This design was run with modified .lib files in place of the original ASAP7 PDK's. Gate delays, capacitances and power were changed (see the excerpt below), so these are not the results of the original ASAP7. The PDK's .lef, .gds and wire RC files are unchanged.

===== config.mk =====
export PLATFORM = asap7
export DESIGN_NAME = tdm_demux_1to16
export DESIGN_NICKNAME = d
export VERILOG_FILES = /design/src/rtl/tdm_pkg.sv /design/src/rtl/tdm_frame_buf.sv /design/src/rtl/tdm_demux_1to16.sv
export SDC_FILE = /design/constraint.sdc
export NUM_CORES = 1
export LEC_CHECK = 0
export BUFFER_PORTS_ARGS = -buffer_cell BUFx2_ASAP7_75t_R
export CORE_UTILIZATION = 52
export CORNER = TC
export DETAILED_ROUTE_END_ITERATION = 7
export PLACE_DENSITY = 0.81
export SETUP_SLACK_MARGIN = 10.0
export SLEW_MARGIN = 20
export SYNTH_ARGS = -nofsm -noshare
export SYNTH_HDL_FRONTEND = slang
export SYNTH_SLANG_ARGS = --single-unit
export TC_NLDM_LIB_FILES = /design/modified/asap7sc7p5t_AO_RVT_TT_nldm_211120.lib /design/modified/asap7sc7p5t_INVBUF_RVT_TT_nldm_220122.lib /design/modified/asap7sc7p5t_OA_RVT_TT_nldm_211120.lib /design/modified/asap7sc7p5t_SIMPLE_RVT_TT_nldm_211120.lib /design/modified/asap7sc7p5t_SEQ_RVT_TT_nldm_220123.lib

===== constraint.sdc =====
# times in ps, capacitances in fF
create_clock -name clk -period 240 [get_ports clk]
set_clock_uncertainty 5 [all_clocks]
set_input_delay 24 -clock clk [delete_from_list [all_inputs] [get_ports clk]]
set_output_delay 24 -clock clk [all_outputs]
set_load 2 [all_outputs]

===== src/rtl/tdm_pkg.sv =====
// Shared definitions for the 1-to-16 TDM demultiplexer: frame geometry,
// lock-state encoding and overrun counter width.
package tdm_pkg;

    localparam int N_LANES   = 16;
    localparam int SEL_W     = 4;
    localparam int OVR_CNT_W = 8;

    typedef enum logic {
        HUNT   = 1'b0,
        LOCKED = 1'b1
    } state_t;

endpackage


===== src/rtl/tdm_frame_buf.sv =====
// One-entry valid/ready holding register for assembled TDM frames.
// A completed frame is loaded when the slot is empty or drained this cycle; otherwise it is dropped.
module tdm_frame_buf
    import tdm_pkg::*;
(
    input  logic               clk,
    input  logic               rst_n,
    input  logic               load_req,
    input  logic [N_LANES-1:0] load_word,
    input  logic               frame_ready,
    output logic [N_LANES-1:0] frame_o,
    output logic               frame_valid,
    output logic               overrun
);

    logic slot_free;

    // A consumer taking the held frame frees the slot in the same cycle, so a new load wins.
    assign slot_free = !frame_valid || frame_ready;

    always_ff @(posedge clk or negedge rst_n) begin
        if (!rst_n) begin
            frame_o     <= '0;
            frame_valid <= 1'b0;
            overrun     <= 1'b0;
        end else begin
            overrun <= load_req && !slot_free;
            if (load_req && slot_free) begin
                frame_o     <= load_word;
                frame_valid <= 1'b1;
            end else if (frame_valid && frame_ready) begin
                frame_valid <= 1'b0;
            end
        end
    end

endmodule


===== src/rtl/tdm_demux_1to16.sv =====
// Receive-side 1-to-16 TDM demultiplexer: sync-locked slot counter, lane registers and frame assembly.
// Optional build macro TDM_DEMUX_OVR_CNT_EN adds a saturating ovr_cnt of overrun and sync_err pulses.
module tdm_demux_1to16
    import tdm_pkg::*;
(
    input  logic               clk,
    input  logic               rst_n,
    input  logic               in_bit,
    input  logic               in_valid,
    input  logic               in_sync,
    output logic [SEL_W-1:0]   sel_o,
    output logic               locked_o,
    output logic [N_LANES-1:0] lane_o,
    output logic [N_LANES-1:0] frame_o,
    output logic               frame_valid,
    input  logic               frame_ready,
    output logic               sync_err,
    output logic               overrun
`ifdef TDM_DEMUX_OVR_CNT_EN
    ,
    output logic [OVR_CNT_W-1:0] ovr_cnt
`endif
);

    state_t             state_q, state_d;
    logic [SEL_W-1:0]   sel_d;
    logic [N_LANES-1:0] lane_d;
    logic [N_LANES-1:0] asm_q, asm_d;
    logic               sync_err_d;
    logic               frame_done;

    assign locked_o = (state_q == LOCKED);

    always_ff @(posedge clk or negedge rst_n) begin
        if (!rst_n) begin
            state_q  <= HUNT;
            sel_o    <= '0;
            lane_o   <= '0;
            asm_q    <= '0;
            sync_err <= 1'b0;
        end else begin
            state_q  <= state_d;
            sel_o    <= sel_d;
            lane_o   <= lane_d;
            asm_q    <= asm_d;
            sync_err <= sync_err_d;
        end
    end

    // Slot 0 (by count or by a sync strobe) always restarts assembly, discarding any partial frame.
    always_comb begin
        state_d    = state_q;
        sel_d      = sel_o;
        lane_d     = lane_o;
        asm_d      = asm_q;
        sync_err_d = 1'b0;
        frame_done = 1'b0;
        case (state_q)
            HUNT: begin
                if (in_valid && in_sync) begin
                    state_d   = LOCKED;
                    sel_d     = SEL_W'(1);
                    lane_d[0] = in_bit;
                    asm_d     = {{(N_LANES-1){1'b0}}, in_bit};
                end
            end
            LOCKED: begin
                if (in_valid) begin
                    if (in_sync || sel_o == '0) begin
                        sync_err_d = in_sync && (sel_o != '0);
                        sel_d      = SEL_W'(1);
                        lane_d[0]  = in_bit;
                        asm_d      = {{(N_LANES-1){1'b0}}, in_bit};
                    end else begin
                        lane_d[sel_o] = in_bit;
                        asm_d[sel_o]  = in_bit;
                        sel_d         = sel_o + 1'b1;
                        frame_done    = (sel_o == SEL_W'(N_LANES-1));
                    end
                end
            end
            default: state_d = HUNT;
        endcase
    end

    tdm_frame_buf u_frame_buf (
        .clk         (clk),
        .rst_n       (rst_n),
        .load_req    (frame_done),
        .load_word   (asm_d),
        .frame_ready (frame_ready),
        .frame_o     (frame_o),
        .frame_valid (frame_valid),
        .overrun     (overrun)
    );

`ifdef TDM_DEMUX_OVR_CNT_EN
    logic [OVR_CNT_W:0] ovr_sum;

    assign ovr_sum = {1'b0, ovr_cnt} + (OVR_CNT_W+1)'(sync_err) + (OVR_CNT_W+1)'(overrun);

    always_ff @(posedge clk or negedge rst_n) begin
        if (!rst_n) begin
            ovr_cnt <= '0;
        end else begin
            ovr_cnt <= ovr_sum[OVR_CNT_W] ? '1 : ovr_sum[OVR_CNT_W-1:0];
        end
    end
`endif

endmodule


===== asap7_excerpts/config.mk =====
# From asap7/config.mk (excerpt)
# The design's config.mk overrides what is set with ?=.
export DONT_USE_CELLS          = *x1p*_ASAP7* *xp*_ASAP7*
export DONT_USE_CELLS          += SDF* ICG*
export MIN_ROUTING_LAYER       ?= M2
export MIN_CLK_ROUTING_LAYER   ?= M4
export MAX_ROUTING_LAYER       ?= M7

===== asap7_excerpts/tech.lef =====
# From asap7/lef/asap7_tech_1x_201209.lef (excerpt)
LAYER M2
  TYPE ROUTING ;
  DIRECTION HORIZONTAL ;
  WIDTH 0.018 ;
  PITCH 0.045 0.036 ;
END M2
LAYER M3
  TYPE ROUTING ;
  DIRECTION VERTICAL ;
  PITCH 0.036 ;
  WIDTH 0.018 ;
END M3
LAYER M4
  TYPE ROUTING ;
  DIRECTION HORIZONTAL ;
  PITCH 0.048 ;
  WIDTH 0.024 ;
END M4
LAYER M5
  TYPE ROUTING ;
  DIRECTION VERTICAL ;
  PITCH 0.048 ;
  WIDTH 0.024 ;
END M5
LAYER M6
  TYPE ROUTING ;
  DIRECTION HORIZONTAL ;
  PITCH 0.064 ;
  WIDTH 0.032 ;
END M6
LAYER M7
  TYPE ROUTING ;
  DIRECTION VERTICAL ;
  PITCH 0.064 ;
  WIDTH 0.032 ;
  TYPE ROUTING ;
  DIRECTION VERTICAL ;
END M7
# From asap7/lef/asap7sc7p5t_28_R_1x_220121a.lef (excerpt)
SITE asap7sc7p5t
  CLASS CORE ;
  SIZE 0.054 BY 0.270 ;
END asap7sc7p5t

===== asap7_excerpts/setRC.tcl =====
# From asap7/setRC.tcl (excerpt)
# Resistance in kohm and capacitance in fF, per um of wire. Final timing uses extracted values instead.
set_layer_rc -layer M2 -resistance 4.62311E-02 -capacitance 1.84542E-01
set_layer_rc -layer M3 -resistance 3.63251E-02 -capacitance 1.53955E-01
set_layer_rc -layer M4 -resistance 2.03083E-02 -capacitance 1.89434E-01
set_layer_rc -layer M5 -resistance 1.93005E-02 -capacitance 1.71593E-01
set_layer_rc -layer M6 -resistance 1.18619E-02 -capacitance 1.76146E-01
set_layer_rc -layer M7 -resistance 1.25311E-02 -capacitance 1.47030E-01
set_wire_rc -signal -resistance 3.23151E-02 -capacitance 1.73323E-01
set_wire_rc -clock -resistance 5.13971E-02 -capacitance 1.44549E-01

===== asap7_excerpts/modified/cells.lib =====
/* modified .lib: these are not the original PDK's values */
/* Excerpt of the modified library that the flow read. Cells: for some kinds of gate, the type with
   the most instances after synthesis of run 1. It also covers part of the worst setup path after
   layout of run 1. Delay tables are given for some arcs of that path, cut to the rows and columns
   near its slews and loads. Where several tables fit an arc's edges, the slowest sets its delay;
   tables that set no delay on this path are left out. The other tables are samples, cut to their
   first index points. Units and nominal conditions, the same in each file, are given once. Other
   cells, attributes and tables are omitted. */
/* /design/modified/asap7sc7p5t_AO_RVT_TT_nldm_211120.lib (modified) */
library (asap7sc7p5t_AO_RVT_TT_nldm_211120) {
  delay_model : table_lookup;
  capacitive_load_unit (1,ff);
  leakage_power_unit : "1pW";
  time_unit : "1ps";
  voltage_unit : "1V";
  input_threshold_pct_fall : 50;
  input_threshold_pct_rise : 50;
  nom_voltage : 0.7;
  output_threshold_pct_fall : 50;
  output_threshold_pct_rise : 50;
  slew_lower_threshold_pct_fall : 10;
  slew_lower_threshold_pct_rise : 10;
  slew_upper_threshold_pct_fall : 90;
  slew_upper_threshold_pct_rise : 90;
  lu_table_template (delay_template_7x7_x1) {
    variable_1 : input_net_transition;
    variable_2 : total_output_net_capacitance;
  }
  power_lut_template (power_template_7x7_x1) {
    variable_1 : input_transition_time;
    variable_2 : total_output_net_capacitance;
  }
  cell (AO32x1_ASAP7_75t_R) {
    area : 0.11664;
    leakage_power () {
      value : 142.738;
    }
    pin (Y) {
      direction : output;
      function : "(A1 * A2 * A3) + (B1 * B2)";
      timing () {
        related_pin : "A1";
        timing_sense : positive_unate;
        timing_type : combinational;
        cell_rise (delay_template_7x7_x1) {
          index_1 ("5, 10");
          index_2 ("0.72, 1.44");
          values ( \
            "21.4547, 25.013", \
            "22.7085, 26.3189" \
          );
        }
      }
      internal_power () {
        related_pin : "B2";
        when : "(!A1 * !A2 * !A3 * B1)";
        rise_power (power_template_7x7_x1) {
          index_1 ("5, 10, 20");
          index_2 ("0.72, 1.44, 2.88");
          values ( \
            "0.124307, 0.128815, 0.133461", \
            "0.121253, 0.125709, 0.130472", \
            "0.116566, 0.119895, 0.123415" \
          );
        }
      }
    }
    pin (A1) {
      direction : input;
      capacitance : 0.592831;
    }
    pin (A2) {
      direction : input;
      capacitance : 0.491909;
    }
    pin (A3) {
      direction : input;
      capacitance : 0.549086;
    }
    pin (B1) {
      direction : input;
      capacitance : 0.5228;
    }
    pin (B2) {
      direction : input;
      capacitance : 0.473337;
    }
  }
}
/* /design/modified/asap7sc7p5t_INVBUF_RVT_TT_nldm_220122.lib (modified) */
library (asap7sc7p5t_INVBUF_RVT_TT_nldm_211120) {
  lu_table_template (delay_template_7x7_x1) {
    variable_1 : input_net_transition;
    variable_2 : total_output_net_capacitance;
  }
  power_lut_template (power_template_7x7_x1) {
    variable_1 : input_transition_time;
    variable_2 : total_output_net_capacitance;
  }
  cell (BUFx2_ASAP7_75t_R) {
    area : 0.0729;
    leakage_power () {
      value : 156.89;
    }
    pin (Y) {
      direction : output;
      function : "A";
    }
    pin (A) {
      direction : input;
      capacitance : 0.625106;
    }
  }
  cell (BUFx6f_ASAP7_75t_R) {
    area : 0.1458;
    pin (Y) {
      direction : output;
      function : "A";
      timing () {
        related_pin : "A";
        timing_sense : positive_unate;
        timing_type : combinational;
        cell_fall (delay_template_7x7_x1) {
          index_1 ("20, 40, 80");
          index_2 ("5.76, 11.52");
          values ( \
            "16.9048, 19.6176", \
            "21.3137, 24.1207", \
            "27.4416, 30.3658" \
          );
        }
      }
    }
    pin (A) {
      direction : input;
      capacitance : 1.40736;
    }
  }
  cell (INVx1_ASAP7_75t_R) {
    area : 0.04374;
    leakage_power () {
      value : 52.6936;
    }
    pin (Y) {
      direction : output;
      function : "!A";
      timing () {
        related_pin : "A";
        timing_sense : negative_unate;
        timing_type : combinational;
        cell_rise (delay_template_7x7_x1) {
          index_1 ("5, 10");
          index_2 ("0.72, 1.44");
          values ( \
            "5.04222, 7.18411", \
            "6.35053, 8.47961" \
          );
        }
      }
      internal_power () {
        related_pin : "A";
        rise_power (power_template_7x7_x1) {
          index_1 ("5, 10");
          index_2 ("0.72, 1.44, 2.88");
          values ( \
            "0.162912, 0.167174, 0.170054", \
            "0.155758, 0.159779, 0.16101" \
          );
        }
      }
    }
    pin (A) {
      direction : input;
      capacitance : 0.762511;
    }
  }
}
/* /design/modified/asap7sc7p5t_OA_RVT_TT_nldm_211120.lib (modified) */
library (asap7sc7p5t_OA_RVT_TT_nldm_211120) {
  lu_table_template (delay_template_7x7_x1) {
    variable_1 : input_net_transition;
    variable_2 : total_output_net_capacitance;
  }
  cell (OA31x2_ASAP7_75t_R) {
    area : 0.2187;
    leakage_power () {
      value : 223.613;
    }
    pin (Y) {
      direction : output;
      function : "(A1 * B1) + (A2 * B1) + (A3 * B1)";
      timing () {
        related_pin : "A3";
        timing_sense : positive_unate;
        timing_type : combinational;
        cell_rise (delay_template_7x7_x1) {
          index_1 ("10, 20, 40");
          index_2 ("1.44, 2.88");
          values ( \
            "31.9658, 36.7104", \
            "35.5693, 40.267", \
            "42.5476, 47.2895" \
          );
        }
      }
    }
    pin (A1) {
      direction : input;
      capacitance : 0.749493;
    }
    pin (A2) {
      direction : input;
      capacitance : 0.753369;
    }
    pin (A3) {
      direction : input;
      capacitance : 0.904094;
    }
    pin (B1) {
      direction : input;
      capacitance : 0.42653;
    }
  }
  cell (OAI22x1_ASAP7_75t_R) {
    area : 0.1458;
    pin (Y) {
      direction : output;
      function : "(!A1 * !A2) + (!B1 * !B2)";
      timing () {
        related_pin : "B2";
        timing_sense : negative_unate;
        timing_type : combinational;
        when : "(A1 * A2 * !B1)";
        cell_rise (delay_template_7x7_x1) {
          index_1 ("10, 20, 40");
          index_2 ("1.44, 2.88");
          values ( \
            "19.9833, 26.8586", \
            "23.9758, 30.7839", \
            "31.1386, 38.9317" \
          );
        }
      }
    }
    pin (A1) {
      direction : input;
      capacitance : 0.909729;
    }
    pin (A2) {
      direction : input;
      capacitance : 1.02697;
    }
    pin (B1) {
      direction : input;
      capacitance : 0.831936;
    }
    pin (B2) {
      direction : input;
      capacitance : 0.953522;
    }
  }
}
/* /design/modified/asap7sc7p5t_SIMPLE_RVT_TT_nldm_211120.lib (modified) */
library (asap7sc7p5t_SIMPLE_RVT_TT_nldm_211120) {
  lu_table_template (delay_template_7x7_x1) {
    variable_1 : input_net_transition;
    variable_2 : total_output_net_capacitance;
  }
  cell (AND2x2_ASAP7_75t_R) {
    area : 0.08748;
    leakage_power () {
      value : 133.31;
    }
    pin (Y) {
      direction : output;
      function : "(A * B)";
    }
    pin (A) {
      direction : input;
      capacitance : 0.44466;
    }
    pin (B) {
      direction : input;
      capacitance : 0.484216;
    }
  }
  cell (AND4x1_ASAP7_75t_R) {
    area : 0.10206;
    pin (Y) {
      direction : output;
      function : "(A * B * C * D)";
      timing () {
        related_pin : "B";
        timing_sense : positive_unate;
        timing_type : combinational;
        cell_fall (delay_template_7x7_x1) {
          index_1 ("20, 40");
          index_2 ("0.72, 1.44, 2.88");
          values ( \
            "15.6284, 17.7258, 21.5355", \
            "19.6858, 21.864, 25.7805" \
          );
        }
      }
    }
    pin (A) {
      direction : input;
      capacitance : 0.54705;
    }
    pin (B) {
      direction : input;
      capacitance : 0.508319;
    }
    pin (C) {
      direction : input;
      capacitance : 0.50536;
    }
    pin (D) {
      direction : input;
      capacitance : 0.522357;
    }
  }
  cell (NAND2x1_ASAP7_75t_R) {
    area : 0.08748;
    leakage_power () {
      value : 111.307;
    }
    pin (Y) {
      direction : output;
      function : "(!A) + (!B)";
      timing () {
        related_pin : "A";
        timing_sense : negative_unate;
        timing_type : combinational;
        cell_rise (delay_template_7x7_x1) {
          index_1 ("5, 10, 20");
          index_2 ("0.72, 1.44");
          values ( \
            "10.9997, 14.1418", \
            "12.818, 16.0632", \
            "16.6957, 19.8798" \
          );
        }
      }
    }
    pin (A) {
      direction : input;
      capacitance : 1.11891;
    }
    pin (B) {
      direction : input;
      capacitance : 1.11907;
    }
  }
  cell (NOR2x1_ASAP7_75t_R) {
    area : 0.08748;
    leakage_power () {
      value : 86.9866;
    }
    pin (Y) {
      direction : output;
      function : "(!A * !B)";
      timing () {
        related_pin : "A";
        timing_sense : negative_unate;
        timing_type : combinational;
        cell_rise (delay_template_7x7_x1) {
          index_1 ("5, 10");
          index_2 ("0.72, 1.44");
          values ( \
            "9.11622, 11.872", \
            "10.5931, 13.3707" \
          );
        }
      }
    }
    pin (A) {
      direction : input;
      capacitance : 1.07146;
    }
    pin (B) {
      direction : input;
      capacitance : 1.08838;
    }
  }
  cell (OR2x2_ASAP7_75t_R) {
    area : 0.08748;
    leakage_power () {
      value : 106.632;
    }
    pin (Y) {
      direction : output;
      function : "(A) + (B)";
    }
    pin (A) {
      direction : input;
      capacitance : 0.46618;
    }
    pin (B) {
      direction : input;
      capacitance : 0.479103;
    }
  }
  cell (OR4x1_ASAP7_75t_R) {
    area : 0.10206;
    pin (Y) {
      direction : output;
      function : "(A) + (B) + (C) + (D)";
      timing () {
        related_pin : "A";
        timing_sense : positive_unate;
        timing_type : combinational;
        cell_fall (delay_template_7x7_x1) {
          index_1 ("5, 10, 20");
          index_2 ("1.44, 2.88, 5.76, 11.52");
          values ( \
            "24.3725, 28.8459, 36.3574, 49.7703", \
            "24.8976, 29.3928, 36.8958, 50.3044", \
            "26.4882, 30.9656, 38.4769, 51.9039" \
          );
        }
      }
    }
    pin (A) {
      direction : input;
      capacitance : 0.548481;
    }
    pin (B) {
      direction : input;
      capacitance : 0.507707;
    }
    pin (C) {
      direction : input;
      capacitance : 0.503955;
    }
    pin (D) {
      direction : input;
      capacitance : 0.521853;
    }
  }
  cell (TIEHIx1_ASAP7_75t_R) {
    area : 0.04374;
    leakage_power () {
      value : 0.73654;
    }
    pin (H) {
      direction : output;
      function : "1";
    }
  }
}
/* /design/modified/asap7sc7p5t_SEQ_RVT_TT_nldm_220123.lib (modified) */
library (asap7sc7p5t_SEQ_RVT_TT_nldm_220123) {
  lu_table_template (delay_template_7x7) {
    variable_1 : input_net_transition;
    variable_2 : total_output_net_capacitance;
  }
  power_lut_template (passive_power_template_7x1) {
    variable_1 : input_transition_time;
  }
  cell (DFFASRHQNx1_ASAP7_75t_R) {
    area : 0.37908;
    leakage_power () {
      value : 328.953;
    }
    pin (QN) {
      direction : output;
      function : "IQN";
      timing () {
        related_pin : "CLK";
        timing_sense : non_unate;
        timing_type : rising_edge;
        cell_fall (delay_template_7x7) {
          index_1 ("20, 40");
          index_2 ("2.88, 5.76");
          values ( \
            "66.5217, 78.8787", \
            "71.736, 84.0966" \
          );
        }
      }
    }
    pin (CLK) {
      direction : input;
      capacitance : 0.495302;
      internal_power () {
        when : "(!D * !RESETN * !SETN * !QN)";
        rise_power (passive_power_template_7x1) {
          index_1 ("5, 10, 20");
          values ( \
            "0.283035, 0.279954, 0.274782" \
          );
        }
      }
    }
    pin (D) {
      direction : input;
      capacitance : 0.600997;
    }
    pin (RESETN) {
      direction : input;
      capacitance : 0.791575;
    }
    pin (SETN) {
      direction : input;
      capacitance : 1.15501;
    }
    ff (IQN,IQNN) {
      clear : "!SETN";
      clocked_on : "CLK";
      next_state : "!D";
      preset : "!RESETN";
    }
  }
}

The following results are with the modified .lib, not the original.
======== Word-level counts from Yosys, hierarchy flattened ========
Cells that the tools add are included.
cells by class
  add/sub/neg operators ................... 1
  multiply operators ...................... 0
  divide/modulo/power cells ............... 0
  $lt $le $gt $ge ......................... 2
  equal/unequal tests ..................... 3
  shift-type cells ........................ 0
  mux-type cells .......................... 26
  bitwise operators ....................... 2
  reduce and logical (&&, ||, !) cells .... 15
operator list
  cell                                                                           count
  16-bit 2-to-1 mux                                                              3
  16-bit bitwise mux                                                             2
  16-bit case mux with 2 select lines                                            1
  1-bit 2-to-1 mux                                                               14
  4-bit 2-to-1 mux                                                               3
  4-bit case mux with 2 select lines                                             1
  1-bit logical AND                                                              6
  4-bit by 5-bit less-than comparator with 1-bit output (second input constant)  1
  4-bit by 1-bit adder with 4-bit output (second input constant)                 1
  1-bit demux with 4-bit select                                                  1
  4-bit == test (second input constant)                                          1
  4-bit by 1-bit >= comparator with 1-bit output (second input constant)         1
  4-bit zero test                                                                1
  2-bit inequality test (second input constant)                                  2
  4-bit nonzero test                                                             1
  3-bit AND reduction                                                            1
  1-bit zero test                                                                2
  1-bit logical OR                                                               2
  1-bit NOT                                                                      2
  1-bit case mux with 2 select lines                                             1
  2-bit AND reduction                                                            1
  2-bit nonzero test                                                             1
word-level totals
  bits in registers ....................... 56
  latch bits .............................. 0
  RAM bits ................................ 0
  bits in read-only memories .............. 0
  bits of input ports ..................... 6
  output and inout port bits .............. 40
  word-level logic and storage cells ...... 58
  memories kept ........................... 0

======== Logic depth before layout (Yosys ltp) ========
Gate-level depths: netlist of run 1.
  depth after elaboration ................. 8
  depth in mapped cells ................... 7
  depth with buffers taken out ............ 4

======== Cells and area by module ========
Synthesis of run 1 repeated with hierarchy kept, for this count alone.
unflattened totals
  cells, all modules ...................... 290
  area, all modules ....................... 42.180 um2
modules (own cells, without submodules)
  module           instances  cells an instance  area an instance (um2)  seq. area each (um2)
  tdm_demux_1to16  1          212                30.399                  14.405
  tdm_frame_buf    1          78                 11.781                  6.823

======== Worst setup path after synthesis of run 1 ========
OpenSTA, ideal clock, no wires.
  path type ............................... register to register
  start point ............................. register sel_o[1]
  end point ............................... register u_frame_buf.frame_o[15]
  library setup time ...................... 19.4 ps
  data arrival time ....................... 212.5 ps
  required time ........................... 215.6 ps
  setup slack ............................. 3.1 ps
  stages on the path, launching flop included .. 8
  buffers on the path ..................... 3
  clock period less this slack ............ 236.9 ps
  path through ............................ DFFASRHQNx1 BUFx6f OR4x1 OR5x1 BUFx6f BUFx12f NAND2x2 OA31x2
on the way
  word-level cells in the longest chain between the ends .. 8
  elaborated cells between the ends (all ways) .. 16
  those cells by class .................... order compare (2); eq/ne (1); mux (9); reduce/logical (4)
ends and longest elaborated chain
  what                                                                                                                                                  line                   RTL
  start: declaration                                                                                                                                    tdm_demux_1to16.sv:11  output logic [SEL_W-1:0] sel_o,
  start signal: assignment                                                                                                                              tdm_demux_1to16.sv:43  sel_o <= sel_d;
  4-bit by 5-bit less-than comparator with 1-bit output (implied by the code) / 4-bit by 1-bit >= comparator with 1-bit output (equally long branches)  tdm_demux_1to16.sv:76  asm_d[sel_o] = in_bit;
  1-bit logical AND (implied by the code)                                                                                                               tdm_demux_1to16.sv:76
  1-bit 2-to-1 mux (implied by the code)                                                                                                                tdm_demux_1to16.sv:76
  1-bit demux with 4-bit select                                                                                                                         tdm_demux_1to16.sv:76
  16-bit bitwise mux                                                                                                                                    tdm_demux_1to16.sv:76
  16-bit 2-to-1 mux                                                                                                                                     tdm_demux_1to16.sv:69  if (in_sync || sel_o == '0) begin
  16-bit 2-to-1 mux                                                                                                                                     tdm_demux_1to16.sv:68  if (in_valid) begin
  16-bit case mux with 2 select lines                                                                                                                   tdm_demux_1to16.sv:58  case (state_q)
  end signal: assignment                                                                                                                                tdm_frame_buf.sv:29    frame_o <= load_word;
  end: declaration                                                                                                                                      tdm_frame_buf.sv:11    output logic [N_LANES-1:0] frame_o,
Several ways; a longest one is shown, not always the timed one.
A chain may end at the register's enable or synchronous reset.

======== Worst setup path after layout of run 1 ========
  start point ............................. register sel_o[0]
  end point ............................... register u_frame_buf.frame_o[12]
Same word-level chain as after synthesis.

======== The excerpt's cells in the synthesized netlist of run 1 ========
cells by type
  library cell                   count  area of all instances (um2)
  INVx1                          58     2.537
  DFFASRHQNx1                    56     21.228
  NAND2x1                        24     2.100
  AO32x1                         20     2.333
  AND2x2                         11     0.962
  OR2x2                          11     0.962
  OA31x2                         10     2.187
  OR4x1                          10     1.021
  BUFx2                          10     0.729
  AND4x1                         7      0.714
  BUFx6f                         4      0.583
  OAI22x1                        2      0.292
  NOR2x1                         2      0.175
  TIEHIx1                        1      0.044
  types not in the excerpt (19)  72     8.398
  total                          298    44.265

======== Slew, load and delay along the final worst setup path of run 1 ========
With extracted wires. A load is pins plus wire; the timer also models wire resistance, so a delay can differ from the table's value at that load.
start of the path
  path type ............................... register to register
  launch clock arrival .................... 42.6 ps
arcs
  library cell  arc      transitions  wire delay to the input (ps)  input transition (ps)  load (fF)  arc delay (ps)
  DFFASRHQNx1   CLK->QN  rise->fall   0.0                           38.0                   3.50       73.8
  AND4x1        B->Y     fall->fall   0.3                           39.7                   1.92       23.0
  OR4x1         A->Y     fall->fall   0.2                           13.5                   4.69       34.5
  BUFx6f        A->Y     fall->fall   0.3                           29.2                   10.17      20.3
  OAI22x1       B2->Y    fall->rise   1.4                           14.0                   1.74       23.0
  OA31x2        A3->Y    rise->rise   0.2                           33.2                   0.76       37.9
end of the path
  data arrival time ....................... 257.5 ps
  required time ........................... 263.5 ps
  setup slack ............................. 6.0 ps

The following results are with the modified .lib, not the original.
==> results of run 1 <==
-- flip-flops by register name, summed over array words and instances, names as in the netlist --
register	cells
asm_q	16
lane_o	16
u_frame_buf.frame_o	16
sel_o	4
locked_o	1
sync_err	1
u_frame_buf.frame_valid	1
u_frame_buf.overrun	1
-- through the flow --
step / cells / TNS, ps / area, µm²
after global placement: 472 / 0 / 52.52
after CTS: 489 / 0 / 53.99
final: 496 / 0 / 54.92
after detailed placement: 472 / 0 / 52.52
after floorplan: 353 / 0 / 46.67
after global routing: 496 / -0.1796 / 54.92
-- layer usage --
| metal | wire length [µm] | GRT usage |
|---|---|---|
| M2 | 338 | 0.2068 |
| M3 | 479 | 0.1840 |
| M4 | 104 | 0.02776 |
| M5 | 27 | 0.02312 |
| M6 | 0 | 0 |
| M7 | 0 | 0 |
-- critical path, delay by kind of cell (launching register included) --
kind,cells,cell delay (ps)
flip-flops,1,74
AND/OR/NAND/NOR,2,57
buffers and inverters,1,20
AO/OA/AOI/OAI,2,61
-- logic make-up after synthesis --
group / Yosys count / synth area share
buffers and inverters: 79 / 0.1047
AND/OR/NAND/NOR: 92 / 0.1989
flip-flops: 56 / 0.4796
other: 1 / 0.0009881
AO/OA/AOI/OAI: 70 / 0.2157
-- cells in the final DEF (no fill, tap or decap), types with 2 or more instances in the layout --
| master | instances |
|---|---|
| INVx1 | 58 |
| INVx2 | 3 |
| TIEHIx1 | 56 |
| AOI21x1 | 5 |
| AND4x1 | 6 |
| OAI21x1 | 2 |
| OR2x2 | 11 |
| OR3x1 | 9 |
| AO32x1 | 20 |
| AO21x1 | 8 |
| AND2x2 | 10 |
| NAND3x1 | 3 |
| OAI22x1 | 2 |
| AND3x1 | 5 |
| BUFx6f | 6 |
| NOR2x1 | 2 |
| OA31x2 | 10 |
| OR4x1 | 10 |
| BUFx3 | 29 |
| OA21x2 | 10 |
| OR5x1 | 2 |
| BUFx2 | 57 |
| NAND2x1 | 24 |
| AOI211x1 | 8 |
| DFFASRHQNx1 | 56 |
| AO221x1 | 3 |
| AND5x1 | 3 |
| AND3x2 | 2 |
-- where the power goes --
part / total (µW) / internal [µW] / switching (µW)
logic: 216 / 106 / 110
registers: 258 / 244 / 14.0
clock network: 147 / 54.9 / 91.7
-- repair_timing --
action,in CTS,in global routing
hold buffers,6,0
pin swaps,6,14
setup endpoints to repair,10,19
cloned,0,2
setup buffers,3,5
gates resized for setup,4,6
hold endpoints to repair,4,0
-- worst max-delay path by stage --
| stage | endpoint | slack [ps] | depth (start not counted) | from |
|---|---|---|---|---|
| final | u_frame_buf.frame_o[12] | 6 | 5 | sel_o[0] |
| after global routing | u_frame_buf.frame_o[12] | -0.2 | 5 | sel_o[0] |
| after CTS | u_frame_buf.frame_o[4] | 9 | 5 | sel_o[0] |
| after detailed placement | u_frame_buf.frame_o[15] | 10 | 5 | sel_o[0] |
| after global placement | u_frame_buf.frame_o[12] | 15 | 5 | sel_o[0] |
| after floorplan | u_frame_buf.frame_o[15] | 8 | 7 | sel_o[1] |
-- area by class of cell --
cell class | instances | area, µm²
Fill cell | 422 | 26.87
Sequential cell | 56 | 21.23
Multi-Input combinational cell | 162 | 18.63
Timing Repair Buffer | 89 | 7.436
Inverter | 59 | 2.595
Tie cell | 56 | 2.449
Tap cell | 66 | 1.925
Clock buffer | 6 | 0.5395
Clock inverter | 2 | 0.1166
==> impl_results.md, run 1 <==
- DP Worst Slack: 10.14 ps
- Register area share after synthesis: 0.4796
- CP Capture Type: flip-flop
- Max-slew headroom: 0.3438
- Synth top area share: 0.4796
- Fraction of layout instances using a drive strength above 1: 0.3419
- DR DRC count: 0
- Startpoint Class: flip-flop
- Final setup fails: 0
- Detail Placement HPWL: 682.7 µm
- Vias in the first global route: 2,971
- Synthesized flop and latch total: 56
- Crit Path Max Fanout: 10
- Max stage delay on crit path: 74 ps
- CP max stage cell: DFFASRHQNx1
- Die width: 11.23 µm
- Status: complete, but fails checks
- Mean cell area of the mapped netlist: 0.1485 µm²
- Per-cell routed wire length: 1.913 µm
- Root buf cell: BUFx2
- Via count: 3,323
- Reg2reg setup slack: 6 ps
- Clock Pin Slew Worst Setup and Hold Paths: 39 ps
- Power Total: 620.2 µW
- CTS sink cnt: 56
- Leakage: 0.04570 µW
- Core ar.: 81.79 µm²
- Drt total wl: 949 µm
- F_max: 4273 MHz
- Area Growth Syn to Fin: 24.08%
- Post-route worst setup slack: 5.965 ps
- Arrival time worst endpoint: 257 ps
- Peak VDD IR: 0.004476 V
- Final Max Tran Viols: 0
- Number of I/O port buffers: 45
- Final hold vios: 9
- Antenna-violating nets left: 0
- # rows: 33
- Netlist cell types: 33
- CTS buffer count: 5
- Max-Cap Viols: 0
- Die height: 11.23 µm
- Failing checks: hold timing
- 1st-iter DRT viols: 124
- Worst r2r dst: u_frame_buf.frame_o[12]
- Async SR Flop Fraction: 1.000
- Power per cell area: 11,290 mW/mm²
- Min Hold Slack: -4.288 ps
- Most instantiated library cell after synthesis: INVx1
- Fin nets: 435
- Largest net degree at the start of global routing: 57
- Initial core utilization: 0.5412
- Setup CP Type: flip-flop to flip-flop
- Diodes inserted: 0
- Tmin final: 234.0 ps
- All-Layer GR Usage: 0.09033
- RSZ-0062 raised after global routing: true
- Commonest cells in the netlist: INVx1, DFFASRHQNx1, NAND2x1
- Final GP Congestion: 0.5706
- Io pins: 46
- First-pass GRT wire length: 1443 µm
- Syn Inst Count: 298
- Total grt overflow: 0
- Worst slew pin tran: 210.0 ps
- Crit-path cells: AND4x1 -> OR4x1 -> BUFx6f -> OAI22x1 -> OA31x2
- # H-tree levels: 2
- Core Util, Final: 0.6715
- Vias per std cell: 6.700
- Ys Warns: 1
- Skew-Pair Late Insertion Delay: 44 ps
- Dominant cells by area after synthesis: DFFASRHQNx1, INVx1, AO32x1
- Synth area leader: DFFASRHQNx1
- Synth Flop Type: DFFASRHQNx1
- Die ar.: 126.0 µm²
- Clock buffer depth: 2
- CTS tree: built
- Mapped Area: 44.27 µm²
- Drt pass-1 iters: 4
- HP Class: input pin to async pin
- Crit share post-route: 0.9751
- Reg2Reg Depth: 5
- Critical Path RT: 263 ps
- R2r startpoint: sel_o[0]
Note: power is estimated with default switching activity, not from simulation.
==> run 2: changes to the inputs <==
- HOLD_SLACK_MARGIN: not set -> 8.0
The following results are with the modified .lib, not the original.
==> run 2 against run 1 <==
Effect of this change: the flow now finishes without violations; design area up 0.27%; register-to-register slack is essentially flat; count of clock-buffer cells in the layout is the same; critical path type unchanged.
==> impl_results.md, run 2 (synthesis gave the netlist of run 1 again) <==
- Status: completed
- HP Class: input pin to async pin
- All-Layer GR Usage: 0.09096
- Fin nets: 437
- Die ar.: 126.0 µm²
- # fillers: 422
- Arrival time worst endpoint: 257 ps
- Final hold vios: 0
- Fraction of layout instances using a drive strength above 1: 0.3449
- Max-Cap Viols: 0
- First-pass GRT wire length: 1452 µm
- RSZ-0062 raised after global routing: true
- Vias per std cell: 6.657
- DR DRC count: 0
- Initial core utilization: 0.5412
- Root buf cell: BUFx2
- CTS tree: built
- Detail Placement HPWL: 682.7 µm
- Antenna-violating nets left: 0
- Clock buffer depth: 2
- Skew-Pair Late Insertion Delay: 44 ps
- Total grt overflow: 0
- CP max stage cell: DFFASRHQNx1
- Final Max Tran Viols: 0
- Core Util, Final: 0.6733
- Max-slew headroom: 0.3613
- Setup CP Type: flip-flop to flip-flop
- Startpoint Class: flip-flop
- Leakage: 0.04586 µW
- Largest net degree at the start of global routing: 57
- Power Total: 620.6 µW
- # H-tree levels: 2
- CTS sink cnt: 56
- Die width: 11.23 µm
- Vias in the first global route: 2,982
- Tmin final: 233.5 ps
- Commonest non-fill, non-tap cell in the layout: BUFx2
- Crit share post-route: 0.9730
- Final Cell Area: 55.07 µm²
- Io pins: 46
- Die height: 11.23 µm
- Area Growth Syn to Fin: 24.41%
- Peak VDD IR: 0.004461 V
- F_max: 4282 MHz
- Regs by FF count: asm_q: 16 flops, lane_o: 16 flops, u_frame_buf.frame_o: 16 flops
- Min Hold Slack: 7.799 ps
- Worst slew pin tran: 204.4 ps
- DP Area: 52.52 µm²
- Diodes inserted: 0
- Most frequent cells in the layout: BUFx2, INVx1, DFFASRHQNx1, TIEHIx1, BUFx3
- # rows: 33
- Number of I/O port buffers: 45
- Crit-path cells: AND4x1 -> OR4x1 -> BUFx6f -> OAI22x1 -> OA31x2
- Drt pass-1 iters: 4
- Final setup fails: 0
- Per-cell routed wire length: 1.914 µm
- CTS buffer count: 5
- Max stage delay on crit path: 74 ps
- Critical Path RT: 263 ps
- 1st-iter DRT viols: 108
- Power per cell area: 11,270 mW/mm²
- Clock Pin Slew Worst Setup and Hold Paths: 39 ps
- Core ar.: 81.79 µm²
- Crit Path Max Fanout: 10
- Final GP Congestion: 0.5706
- CP Capture Type: flip-flop
- Drt total wl: 953 µm
- Via count: 3,315
run 2: per-layer routing:
layer / GRT usage / part of all wire / wire [µm] / vias up
M5: 0.02312 / 0.027 / 26 / 0
M7: 0 / 0 / 0 / -
M2: 0.2098 / 0.36 / 339 / 1796
M3: 0.1842 / 0.50 / 477 / 249
M4: 0.02776 / 0.11 / 109 / 38
M6: 0 / 0 / 0 / 0
M1: - / - / - / 1232
run 2: power breakdown:
part / total [µW] / switching (µW) / internal, µW
sequential: 258 / 14.1 / 244
clock: 146 / 91.4 / 54.9
combinational: 216 / 110 / 106
run 2: worst paths after layout:
check / from / endpoint / slack [ps] / cells after the start
setup / recovery: sel_o[0] / u_frame_buf.frame_o[12] / 6 / 5
hold / removal: rst_n / lane_o[3] / 8 / 2
setup reg to reg: sel_o[0] / u_frame_buf.frame_o[12] / 6 / 5
hold reg to reg: asm_q[0] / asm_q[0] / 48 / 1
max in group asynchronous: rst_n / sel_o[0] / 165 / 2
min in group clk: in_bit / lane_o[14] / 9 / 4
run 2: worst max-delay path, delay by kind of cell, from the launching register on:
family,cells,cell delay [ps]
buf+inv,1,20
flops,1,74
simple gates,2,57
compound gates,2,61
run 2: metrics by stage:
step	worst slack [ps]	std cells	TNS [ps]
final	6.474	498	0
after global placement	15.11	472	0
after global routing	-0.1796	498	-0.1796
after floorplan	8.112	353	0
after detailed placement	10.14	472	0
after CTS	8.600	491	0
run 2: final cells by class:
class | count | area [µm²] | area share
clock buffers | 6 | 0.5395 | 0.009796
clock inverters | 2 | 0.1166 | 0.002118
inverters | 59 | 2.595 | 0.04713
multi-input cells | 162 | 18.63 | 0.3384
flip-flops and latches | 56 | 21.23 | 0.3855
well taps | 66 | 1.925 | 0.03495
tie cells | 56 | 2.449 | 0.04448
repair buffers | 91 | 7.582 | 0.1377
run 2: timing repair:
item	CTS	global route
cloned	0	2
hold buffers	8	0
setup buffers	3	5
pin swaps	6	14
endpoints found under the hold margin	10	0
setup endpoints to repair	10	19
resized for setup	4	6
